### config.mk
export PLATFORM = asap7
export DESIGN_NAME = swi_debouncer
export DESIGN_NICKNAME = d
export VERILOG_FILES = /design/src/rtl/swi_debouncer.sv
export SDC_FILE = /design/constraint.sdc
export NUM_CORES = 1
export LEC_CHECK = 0
export ABC_AREA = 0
export BUFFER_PORTS_ARGS = -buffer_cell BUFx2_ASAP7_75t_R
export CORE_AREA = 0.8 0.8 9.9 10.1
export CORNER = TC
export CTS_CLUSTER_SIZE = 30
export DETAILED_ROUTE_END_ITERATION = 7
export DIE_AREA = 0 0 10.7 10.9
export PLACE_DENSITY = 0.76
export RECOVER_POWER = 100
export SETUP_SLACK_MARGIN = 20.0
export SKIP_CTS_REPAIR_TIMING = 1
export SLEW_MARGIN = 10
export SYNTH_ARGS = -nofsm -noshare
export SYNTH_HDL_FRONTEND = slang
export SYNTH_SLANG_ARGS = --single-unit
### constraint.sdc
# times in ps, capacitances in fF
create_clock -name clk_2 -period 210 [get_ports clk_2]
set_input_delay 21 -clock clk_2 [delete_from_list [all_inputs] [get_ports clk_2]]
set_output_delay 21 -clock clk_2 [all_outputs]
set_load 5 [all_outputs]
### src/rtl/swi_debouncer.sv
// rtl/swi_debouncer.sv - switch synchronizer and per-bit debouncer with rise/fall/toggle events
// A new level is accepted once it has held DEBOUNCE_CYCLES synchronized cycles.
module swi_debouncer #(
    parameter int NBITS           = 8,
    parameter int DEBOUNCE_CYCLES = 4,
    parameter int CNT_WIDTH       = $clog2(DEBOUNCE_CYCLES) + 1
) (
    input  logic             clk_2,
    input  logic             reset,
    input  logic [NBITS-1:0] swi_raw,
    output logic [NBITS-1:0] swi_clean,
    output logic [NBITS-1:0] swi_rise,
    output logic [NBITS-1:0] swi_fall,
    output logic [NBITS-1:0] swi_toggle,
    output logic             changed
);

    localparam logic [CNT_WIDTH-1:0] LP_CNT_LAST = CNT_WIDTH'(DEBOUNCE_CYCLES - 1);

    logic [NBITS-1:0]     r_sync1;
    logic [NBITS-1:0]     r_sync2;
    logic [NBITS-1:0]     r_clean;
    logic [NBITS-1:0]     r_rise;
    logic [NBITS-1:0]     r_fall;
    logic [NBITS-1:0]     r_toggle;
    logic                 r_changed;
    logic [CNT_WIDTH-1:0] r_cnt [NBITS];

    logic [NBITS-1:0]     w_mismatch;
    logic [NBITS-1:0]     w_accept;

    // A bit is accepted on the edge where its mismatch has already been counted DEBOUNCE_CYCLES-1 times.
    always_comb begin
        w_mismatch = r_sync2 ^ r_clean;
        w_accept   = '0;
        for (int i = 0; i < NBITS; i++) begin
            w_accept[i] = w_mismatch[i] && (r_cnt[i] == LP_CNT_LAST);
        end
    end

    always_ff @(posedge clk_2 or posedge reset) begin
        if (reset) begin
            r_sync1 <= '0;
            r_sync2 <= '0;
        end else begin
            r_sync1 <= swi_raw;
            r_sync2 <= r_sync1;
        end
    end

    always_ff @(posedge clk_2 or posedge reset) begin
        if (reset) begin
            for (int i = 0; i < NBITS; i++) begin
                r_cnt[i] <= '0;
            end
        end else begin
            for (int i = 0; i < NBITS; i++) begin
                if (!w_mismatch[i] || w_accept[i]) begin
                    r_cnt[i] <= '0;
                end else begin
                    r_cnt[i] <= r_cnt[i] + CNT_WIDTH'(1);
                end
            end
        end
    end

    always_ff @(posedge clk_2 or posedge reset) begin
        if (reset) begin
            r_clean   <= '0;
            r_rise    <= '0;
            r_fall    <= '0;
            r_toggle  <= '0;
            r_changed <= 1'b0;
        end else begin
            r_clean   <= r_clean ^ w_accept;
            r_rise    <= w_accept & r_sync2;
            r_fall    <= w_accept & ~r_sync2;
            r_toggle  <= r_toggle ^ (w_accept & r_sync2);
            r_changed <= |w_accept;
        end
    end

    assign swi_clean  = r_clean;
    assign swi_rise   = r_rise;
    assign swi_fall   = r_fall;
    assign swi_toggle = r_toggle;
    assign changed    = r_changed;

endmodule

; ---- After elaboration in Yosys (flattened, before gate mapping)
; Cells that the tools add are included.
[totals]
word_cells = 70
reg_bits = 73
out_inout_bits = 33
inputBits = 10
[op_classes]
bitwise_logic = 6
n_reduce_logical = 25
eq_ne = 8
mux = 8
n_addsub = 8
[op_table]
columns = op, count
row1 = $add 3x1->3 const B, 8
row2 = $eq 3x2->1 const B, 8
row3 = $mux 3, 8
row4 = $xor 8x8->8, 3
row5 = $and 8x8->8, 2
row6 = $logic_and 1x1->1, 8
row7 = $logic_not 1->1, 8
row8 = $logic_or 1x1->1, 8
row9 = $not 8->8, 1
row10 = $reduce_or 8->1, 1

; ---- Depth between registers and ports, before layout
; Gate-level depths: netlist of run 1.
[depth]
depth_word = 4
depth_mapped = 3

; ---- Worst setup path before layout of run 1
; OpenSTA, ideal clock, no wires.
[synth_path]
kind = register to register
startpoint = register r_sync2[7]
endpoint = register r_changed, in the netlist changed
synth_period_minus_slack_ps = 184.2
path_stages_with_launch = 4
path_slack_ps = 25.8
path_buffers = 0
arrival_time_ps = 175.7
t_required_ps = 201.5
cell_sequence = DFFASRHQNx1 > XOR2x2 > AO33x2 > OR4x1
[synth_between]
elab_chain_len = 3
[synth_rtl]
columns = element, line_no
row1 = "start, declared", 21  ; logic [NBITS-1:0] r_sync2;
row2 = "start signal, assigned", 47  ; r_sync2 <= r_sync1;
row3 = $xor 8x8->8, 34  ; w_mismatch = r_sync2 ^ r_clean;
row4 = $logic_and 1x1->1, 37  ; w_accept[i] = w_mismatch[i] && (r_cnt[i] == LP_CNT_LAST);
row5 = $reduce_or 8->1, 79  ; r_changed <= |w_accept;
row6 = "end signal, assigned", 79
row7 = "end, declared", 26  ; logic r_changed;
; Every way passes these cells.

; ---- Worst setup path in the final report of run 1
[layout_path]
startpoint = register r_clean[6], in the netlist swi_clean[6]
endpoint = register r_changed, in the netlist changed
[layout_between]
elab_chain_len = 3
[layout_rtl]
columns = element, line_no
row1 = "start, declared", 22  ; logic [NBITS-1:0] r_clean;
row2 = "start signal, assigned", 75  ; r_clean <= r_clean ^ w_accept;
row3 = $xor 8x8->8, 34
row4 = $logic_and 1x1->1, 37
row5 = $reduce_or 8->1, 79
; Every way passes these cells.

==> impl_metrics.json, run 1 <==
{
  "dieArea_um2": 117,
  "cts_buffers": 9,
  "synthTopCellsByArea": "DFFASRHQNx1 66%, XOR2x2 6.1%, INVx1 6.1%, AND2x2 3.3%, XNOR2x2 3.1%",
  "regArea_um2": 27.7,
  "tightest_slew_ps": 170,
  "synth.yosys.seq_area_share": 0.662,
  "synth_fa_ha_area_frac": 0,
  "syn_area_per_cell_um2": 0.179,
  "drt-m2-wl_um": 226,
  "violations": "negative setup slack",
  "area_growth_pct": 40.6,
  "num_vias": 2690,
  "timing.rr.start": "swi_clean[6]",
  "worst_slew_margin_rel": 0.468,
  "drv_cap": 0,
  "worstSetupEndpointType": "register",
  "fmaxAchievable_mhz": 4670,
  "synth_comb_area_leader": "simple AND/OR/NAND/NOR gates",
  "vias_per_cell": 5.33,
  "fill_cells": 387,
  "synth_common_cells": "73 x DFFASRHQNx1, 58 x INVx1, 16 x AND2x2, 16 x XOR2x2",
  "pre_cts_ws_ps": 20.2,
  "boundaryPins": 43,
  "p_per_area_mw_per_mm2": 25800,
  "min_period_ps": 214,
  "start_kind": "register",
  "h-tree-depth": 3,
  "ant_nets": 0,
  "min_path_cells": 4,
  "drt_iter0_drc": 43,
  "ys_seq_elements": 73,
  "finalSetupTns_ps": -3.91,
  "dp_hpwl_um": 428,
  "finalSetupViolCount": 1,
  "ys.flop_type": "DFFASRHQNx1",
  "start_util": 0.502,
  "ys_warn_count": 1,
  "cts-root-buf": "BUFx2",
  "synth_top_area_frac": 0.662,
  "yosysMostFrequentCell": "DFFASRHQNx1",
  "synth_cells": 233,
  "cp.arrival_ps": 272,
  "rows": 34,
  "drc": 0,
  "synth_cell_types": 15,
  "min_from": "swi_raw[1]",
  "slew_violations": 0,
  "cts_tree": "built",
  "status": "complete, but fails checks",
  "multiInputGateArea_um2": 11.7,
  "r2r_cells": 4,
  "cts.sinks": 73,
  "die_h_um": 10.9,
  "die_width_um": 10.7,
  "grt.overflow.total": 0,
  "synth_simple_gate_area_frac": 0.111,
  "fin_skew_ps": 6.36,
  "place.gp.congestion": 0.548,
  "ir_drop_mv": 6.75,
  "clk_pin_slew_ps": 31,
  "synth_area_leader_cell": "DFFASRHQNx1",
  "nets": 443,
  "diodes": 0,
  "async_flop_share": 1.00,
  "fin_util": 0.706,
  "grtUsageTotal": 0.0661,
  "grt_start_max_net_pins": 41,
  "synth-compound-area-share": 0.0726,
  "m4_length_um": 60,
  "rsz0062_at_grt": "true",
  "cts_buffer_depth": 2,
  "io_buffer_count": 42,
  "instances_no_fill": 505,
  "wirelength_um": 657,
  "routedWlPerCell_um": 1.30,
  "grt_pass1_wl_um": 970,
  "worstSetupPathType": "register to register",
  "hold_violations": 0,
  "hold_path_class": "input pin to register",
  "drive_gt1_frac": 0.476,
  "netlist_area_um2": 41.8,
  "core_um2": 83.3,
  "clock_latency_ps": 65,
  "critPathMaxFanout": 4,
  "critPathLaunch": "swi_clean[6]",
  "synthXorXnorAreaFrac": 0.0921,
  "p_total_mw": 1.51,
  "grt_pass1_vias": 2252,
  "wl_m3_um": 344,
  "worstPathRequired_ps": 268,
  "p_leak_nw": 40.4,
  "firstDrtPassIters": 3,
  "period_share": 1.02,
  "setup_slack_ps": -3.91,
  "placed_cells": 417
}
==> flip-flops by register name, summed over array words and instances (netlist names) <==
register and cells:
changed 1, r_sync1 8, swi_clean 8, swi_toggle 8, swi_rise 8, r_sync2 8, r_cnt 24, swi_fall 8
==> worst max-delay path, cell delays in order (launching register included) <==
cell         delay (ps)
DFFASRHQNx1          74
BUFx3                26
XOR2x2               29
AO33x2               43
OR4x1                37
==> power by group <==
part / internal [mW] / switching [mW] / leakage [nW]
Clock: 0.121 / 0.134 / 1.85
Combinational: 0.422 / 0.304 / 26.7
Sequential: 0.457 / 0.0772 / 11.9
==> metal layers <==
metal,vias to the layer above,GRT usage,part of all wire
M6,0,0,0
M2,1459,0.136,0.34
M5,0,0.0356,0.038
M1,1051,-,-
M3,142,0.133,0.52
M4,38,0.0223,0.091
M7,-,0,0
==> cell usage in the layout (no fill, tap or decap), drive strengths merged <==
cell type	synthesis	routed
XOR2	16	16
AND2	16	16
DFFASRHQN	73	73
AND4	16	16
OR4	1	1
AO33	4	4
TIEHI	1	73
BUF	0	131
INV	58	59
NAND2	8	8
OA21	8	8
XNOR2	8	8
AO21	8	8
NOR2	8	8
OA211	8	8
==> kinds of logic after synthesis <==
group                     after synthesis
AOI/OAI and AO/OA                      28
xor gates and xnor gates               24
buffers and inverters                  58
DFF                                    73
other                                   1
and+or+nand+nor                        49
==> path summary, 6_finish.rpt <==
| kind | endpoint | slack (ps) |
|---|---|---|
| max | changed | -4 |
| min | r_sync1[1] | 6 |
| max reg2reg | changed | -4 |
| min reg2reg | r_sync2[1] | 38 |
| max in group asynchronous | r_sync2[3] | 113 |
| min in group asynchronous | r_cnt[18] | 27 |
==> stage by stage <==
stage | cell area (µm²) | hold WS (ps)
floorplan | 45.0 | 10.6
global placement | 50.2 | 26.4
detailed placement | 50.2 | 26.5
CTS | 51.8 | -50.6
global route | 58.8 | -0.231
finish | 58.8 | 6.09
==> area by class of cell <==
type,instances,area share
inverter,58,0.0449
multi-input combinational,101,0.199
sequential,73,0.471
tie,73,0.0543
clock inverter,1,0.00124
clock buffer,14,0.0253
timing repair buffer,117,0.170
tap,68,0.0337
No activity file was read; power rests on OpenSTA's default activity.
==> inputs of run 2 (changes only) <==
--- a/config.mk
+++ b/config.mk
@@ -5,13 +5,13 @@
 export SDC_FILE = /design/constraint.sdc
 export NUM_CORES = 1
 export LEC_CHECK = 0
-export ABC_AREA = 0
+export ABC_AREA = 1
 export BUFFER_PORTS_ARGS = -buffer_cell BUFx2_ASAP7_75t_R
-export CORE_AREA = 0.8 0.8 9.9 10.1
+export CORE_AREA = 1.5 1.5 10.8 11
 export CORNER = TC
 export CTS_CLUSTER_SIZE = 30
 export DETAILED_ROUTE_END_ITERATION = 7
-export DIE_AREA = 0 0 10.7 10.9
+export DIE_AREA = 0 0 12.3 12.5
 export PLACE_DENSITY = 0.76
 export RECOVER_POWER = 100
 export SETUP_SLACK_MARGIN = 20.0
==> impl_metrics.json, run 2 <==
{
  "cts_buffers": 9,
  "worstSetupEndpointType": "register",
  "p_leak_nw": 41.2,
  "pre_cts_ws_ps": 17.6,
  "clk_pin_slew_ps": 37,
  "worstPathRequired_ps": 256,
  "h-tree-depth": 3,
  "grtUsageTotal": 0.0507,
  "fin_util": 0.712,
  "start_kind": "register",
  "pwr-share-comb": 0.475,
  "cp.arrival_ps": 260,
  "r2r_cells": 6,
  "synthTopCellsByArea": "DFFASRHQNx1 63%, XOR2x1 6.4%, INVx1 5.6%, AND2x2 4.8%, NOR3x2 4.6%",
  "ant_nets": 0,
  "placed_area_um2": 52.3,
  "cpMostUsedCell": "NAND2x1",
  "synth_area_leader_cell": "DFFASRHQNx1",
  "clock_latency_ps": 65,
  "synth_cell_types": 15,
  "wl_m3_um": 364,
  "r2r_slack_ps": -4,
  "io_buffer_count": 42,
  "cts-root-buf": "BUFx2",
  "drt_iter0_drc": 43,
  "synth.yosys.seq_area_share": 0.630,
  "netlist_area_um2": 43.9,
  "grt_pass1_vias": 2207,
  "status": "complete, but fails checks",
  "setup_slack_ps": -4.15,
  "largest_register_ff_count": 24,
  "clockPowerShare": 0.160,
  "critPathMaxStageDelay_ps": 75,
  "finalSetupViolCount": 1,
  "routedWlPerCell_um": 1.31,
  "multiInputGateArea_um2": 13.6,
  "firstDrtPassIters": 3,
  "design_area_um2": 60.7,
  "hold_path_class": "input pin to async pin",
  "drive_gt1_frac": 0.449,
  "p_seq_frac": 0.365,
  "critPathLaunch": "swi_clean[2]",
  "drt-m2-wl_um": 229,
  "worst_slew_margin_rel": 0.122,
  "slowest_stage": "DFFASRHQNx1",
  "vias_per_cell": 4.93,
  "r2r_end": "changed",
  "dieArea_um2": 154,
  "p_total_mw": 1.55,
  "top_register": "r_cnt",
  "min_period_ps": 214,
  "drv_cap": 0,
  "worstSetupPathType": "register to register",
  "grt.overflow.total": 0,
  "tightest_slew_ps": 281,
  "fin_skew_ps": 6.98,
  "synth_top_area_frac": 0.630,
  "critPathMaxFanout": 3,
  "ys.flop_type": "DFFASRHQNx1",
  "synth_common_cells": "73 x DFFASRHQNx1, 56 x INVx1, 24 x AND2x2",
  "p_per_area_mw_per_mm2": 25500,
  "syn_area_per_cell_um2": 0.181,
  "start_util": 0.515,
  "die_h_um": 12.5,
  "place.gp.congestion": 0.516,
  "cts_buffer_depth": 2,
  "slew_violations": 0,
  "cts.sinks": 73,
  "cts_tree": "built",
  "fmaxAchievable_mhz": 4670,
  "die_width_um": 12.3,
  "drc": 0,
  "fill_cells": 441,
  "ys_seq_elements": 73,
  "core_um2": 85.3,
  "synth_cells": 242,
  "yosysMostFrequentCell": "DFFASRHQNx1",
  "ys_warn_count": 1,
  "p_sw_frac": 0.387,
  "nets": 447,
  "grt_start_max_net_pins": 66,
  "rows": 34,
  "final_cell_mix": "73 x DFFASRHQNx1, 73 x TIEHIx1, 55 x BUFx2",
  "p_switching_uw": 599,
  "hold_ws_ps": 8.40,
  "async_flop_share": 1.00,
  "period_share": 1.02,
  "dp_hpwl_um": 451,
  "diodes": 0,
  "path_cells": "BUFx3 > XOR2x1 > NAND2x2 > NAND2x1 > NOR2x1 > NAND2x1",
  "boundaryPins": 43,
  "regArea_um2": 27.7,
  "rsz0062_at_grt": "true",
  "num_vias": 2510,
  "m4_length_um": 51,
  "area_growth_pct": 38.3,
  "timing.rr.start": "swi_clean[2]",
  "hold_violations": 0,
  "ir_drop_mv": 7.54,
  "wirelength_um": 666,
  "grt_pass1_wl_um": 998,
  "violations": "negative setup slack",
  "p_int_uw": 948
}
[run 2: layer usage]
layer  part of all wire  GRT usage
M7                    0          0
M5                0.032     0.0237
M6                    0          0
M2                 0.34      0.105
M4                0.077     0.0219
M3                 0.55     0.0990
[run 2: worst max path at each step]
stage                          endpoint  slack (ps)
after floorplan           swi_toggle[7]          25
after global placement          changed          20
after detailed placement        changed          18
after CTS                  swi_clean[6]         -20
after global routing            changed         -12
final                           changed          -4
[run 2: power by group through the flow]
| stage | sequential [mW] | clock, mW | combinational [mW] |
|---|---|---|---|
| after floorplan | 0.568 | 0 | 0.432 |
| after global placement | 0.574 | 0 | 0.518 |
| after detailed placement | 0.578 | 0 | 0.525 |
| after CTS | 0.565 | 0.251 | 0.526 |
| after global routing | 0.571 | 0.264 | 0.764 |
| final | 0.564 | 0.248 | 0.735 |
[run 2: kinds of logic (layout without fill, tap and decap cells)]
kind of cell	after synthesis	after routing	share of synthesized area
other	1	73	0.000996
flip-flops	73	73	0.630
XOR/XNOR	16	16	0.0638
AO/OA/AOI/OAI	16	16	0.0349
buffers and inverters	57	184	0.0571
AND/OR/NAND/NOR	79	79	0.213
[run 2: through the flow]
stage                     cells  TNS (ps)
after global placement      425         0
after global routing        509     -35.0
after detailed placement    425         0
after CTS                   440      -148
after floorplan             314         0
final                       509     -4.15
[run 2: critical path: cells and delay by family (launching register included)]
| family | cells | cell delay (ps) |
|---|---|---|
| flops | 1 | 75 |
| simple gates | 4 | 65 |
| xor+xnor | 1 | 30 |
| buf+inv | 1 | 26 |
[run 2: area by class of cell]
cell class,instances,area share
Timing Repair Buffer,112,0.166
Sequential cell,73,0.456
Inverter,57,0.0451
Multi-Input combinational cell,111,0.223
Tie cell,73,0.0526
Clock inverter,3,0.00432
Clock buffer,12,0.0204
Tap cell,68,0.0327
==> inputs of run 3 (changes only) <==
--- a/config.mk
+++ b/config.mk
@@ -7,12 +7,11 @@
 export LEC_CHECK = 0
 export ABC_AREA = 1
 export BUFFER_PORTS_ARGS = -buffer_cell BUFx2_ASAP7_75t_R
-export CORE_AREA = 1.5 1.5 10.8 11
+export CORE_AREA = 1.5 1.5 12.1 12.3
 export CORNER = TC
 export CTS_CLUSTER_SIZE = 30
 export DETAILED_ROUTE_END_ITERATION = 7
-export DIE_AREA = 0 0 12.3 12.5
-export PLACE_DENSITY = 0.76
+export DIE_AREA = 0 0 13.6 13.8
 export RECOVER_POWER = 100
 export SETUP_SLACK_MARGIN = 20.0
 export SKIP_CTS_REPAIR_TIMING = 1
==> impl_metrics.json, run 3 (same netlist as run 2, synthesis figures left out) <==
{
  "hold_path_class": "input pin to register",
  "drv_cap": 0,
  "rows": 39,
  "cts_buffer_depth": 2,
  "h-tree-depth": 3,
  "fill_cells": 603,
  "slowest_stage": "DFFASRHQNx1",
  "cts_buffers": 9,
  "grt.overflow.total": 0,
  "p_total_mw": 1.51,
  "grtUsageTotal": 0.0432,
  "cts.sinks": 73,
  "vias_per_cell": 4.78,
  "start_util": 0.394,
  "fin_skew_ps": 5.39,
  "top_register": "r_cnt",
  "place.gp.congestion": 0.507,
  "cts-root-buf": "BUFx2",
  "period_share": 0.998,
  "grt_pass1_wl_um": 1030,
  "critPathMaxStageDelay_ps": 73,
  "core_um2": 111,
  "area_growth_pct": 38.8,
  "hold_violations": 0,
  "p_leak_nw": 40.9,
  "cp_num_buf_inv": 2,
  "path_cells": "BUFx3 > XOR2x1 > BUFx3 > OA21x2 > AND2x2",
  "slew_violations": 0,
  "setup_slack_ps": 0.470,
  "ir_drop_mv": 10.4,
  "worstSetupEndpointType": "register",
  "largest_register_ff_count": 24,
  "dieArea_um2": 188,
  "firstDrtPassIters": 2,
  "start_kind": "register",
  "boundaryPins": 43,
  "wl_m3_um": 334,
  "path_delay_family": "flip-flops",
  "die_h_um": 13.8,
  "die_width_um": 13.6,
  "rsz0062_at_grt": "true",
  "diodes": 0,
  "drt-m2-wl_um": 252,
  "finalSetupViolCount": 0,
  "fmaxAchievable_mhz": 4770,
  "p_per_area_mw_per_mm2": 24700,
  "io_buffer_count": 42,
  "worstSetupPathType": "register to register",
  "tightest_slew_ps": 115,
  "pre_cts_ws_ps": 15.8,
  "clk_pin_slew_ps": 33,
  "grt_start_max_net_pins": 28,
  "routedWlPerCell_um": 1.26,
  "m4_length_um": 45,
  "drc": 0,
  "drt_iter0_drc": 65,
  "wirelength_um": 657,
  "cp.arrival_ps": 256,
  "cpMostUsedCell": "BUFx3",
  "clock_latency_ps": 63,
  "drive_gt1_frac": 0.453,
  "nets": 450,
  "final_cell_mix": "73 x DFFASRHQNx1, 73 x TIEHIx1, 62 x BUFx2",
  "cts_tree": "built",
  "min_period_ps": 210,
  "critPathMaxFanout": 3,
  "worstPathRequired_ps": 257,
  "status": "finished, final reports clean",
  "worst_slew_margin_rel": 0.640,
  "dp_hpwl_um": 460,
  "ant_nets": 0,
  "num_vias": 2495,
  "grt_pass1_vias": 2240
}
[run 3: cell types whose count changed in the layout (fill, tap and decap cells not counted)]
cell | previous run | this run
BUFx10 | 2 | 0
BUFx2 | 55 | 62
BUFx3 | 50 | 51
INVx3 | 1 | 0
INVx4 | 1 | 0
INVx5 | 1 | 0
[run 3: through the flow]
stage               hold WS (ps)   util  cells  cell area, µm²  setup TNS, ps
floorplan                   10.6      -    314            47.1              0
global placement            26.4  0.474    437            52.8              0
detailed placement          26.5  0.474    437            52.8              0
CTS                        -51.9  0.484    452            54.0           -146
global route                12.0  0.547    522            60.9          -52.6
finish                      20.9  0.547    522            60.9              0
[run 3: area by class of cell]
cell class	count	area, µm²	area share
multi-input combinational	111	13.6	0.223
tap	78	2.27	0.0373
inverter	57	2.74	0.0450
timing repair buffer	115	10.3	0.169
sequential	73	27.7	0.454
clock buffer	15	1.20	0.0196
tie	73	3.19	0.0524
[run 3: where the power goes]
part	leakage [nW]	switching [mW]	internal (mW)	total [mW]
clock	1.19	0.127	0.0818	0.209
sequential	11.8	0.107	0.460	0.566
combinational	27.9	0.345	0.387	0.732
[run 3: per-layer routing]
layer | track usage | vias to the layer above | share of wire
M7 | 0 | - | 0
M4 | 0.0211 | 32 | 0.068
M3 | 0.0799 | 93 | 0.51
M1 | - | 984 | -
M2 | 0.0925 | 1386 | 0.38
M5 | 0.0214 | 0 | 0.037
M6 | 0 | 0 | 0
[run 3: final timing paths]
path	start	to	slack [ps]	cells past startpoint
hold reg to reg	r_sync1[0]	r_sync2[0]	40	1
setup / recovery	swi_clean[1]	r_cnt[20]	0.5	5
hold / removal	swi_raw[1]	r_sync1[1]	21	5
max in group asynchronous	reset	r_sync2[5]	131	5
min in group asynchronous	reset	swi_toggle[0]	22	5
setup reg to reg	swi_clean[1]	r_cnt[20]	0.5	5
[run 3: worst register-to-register path: stages (launching register included)]
cell	delay, ps
DFFASRHQNx1	73
BUFx3	26
XOR2x1	28
BUFx3	25
OA21x2	23
AND2x2	20
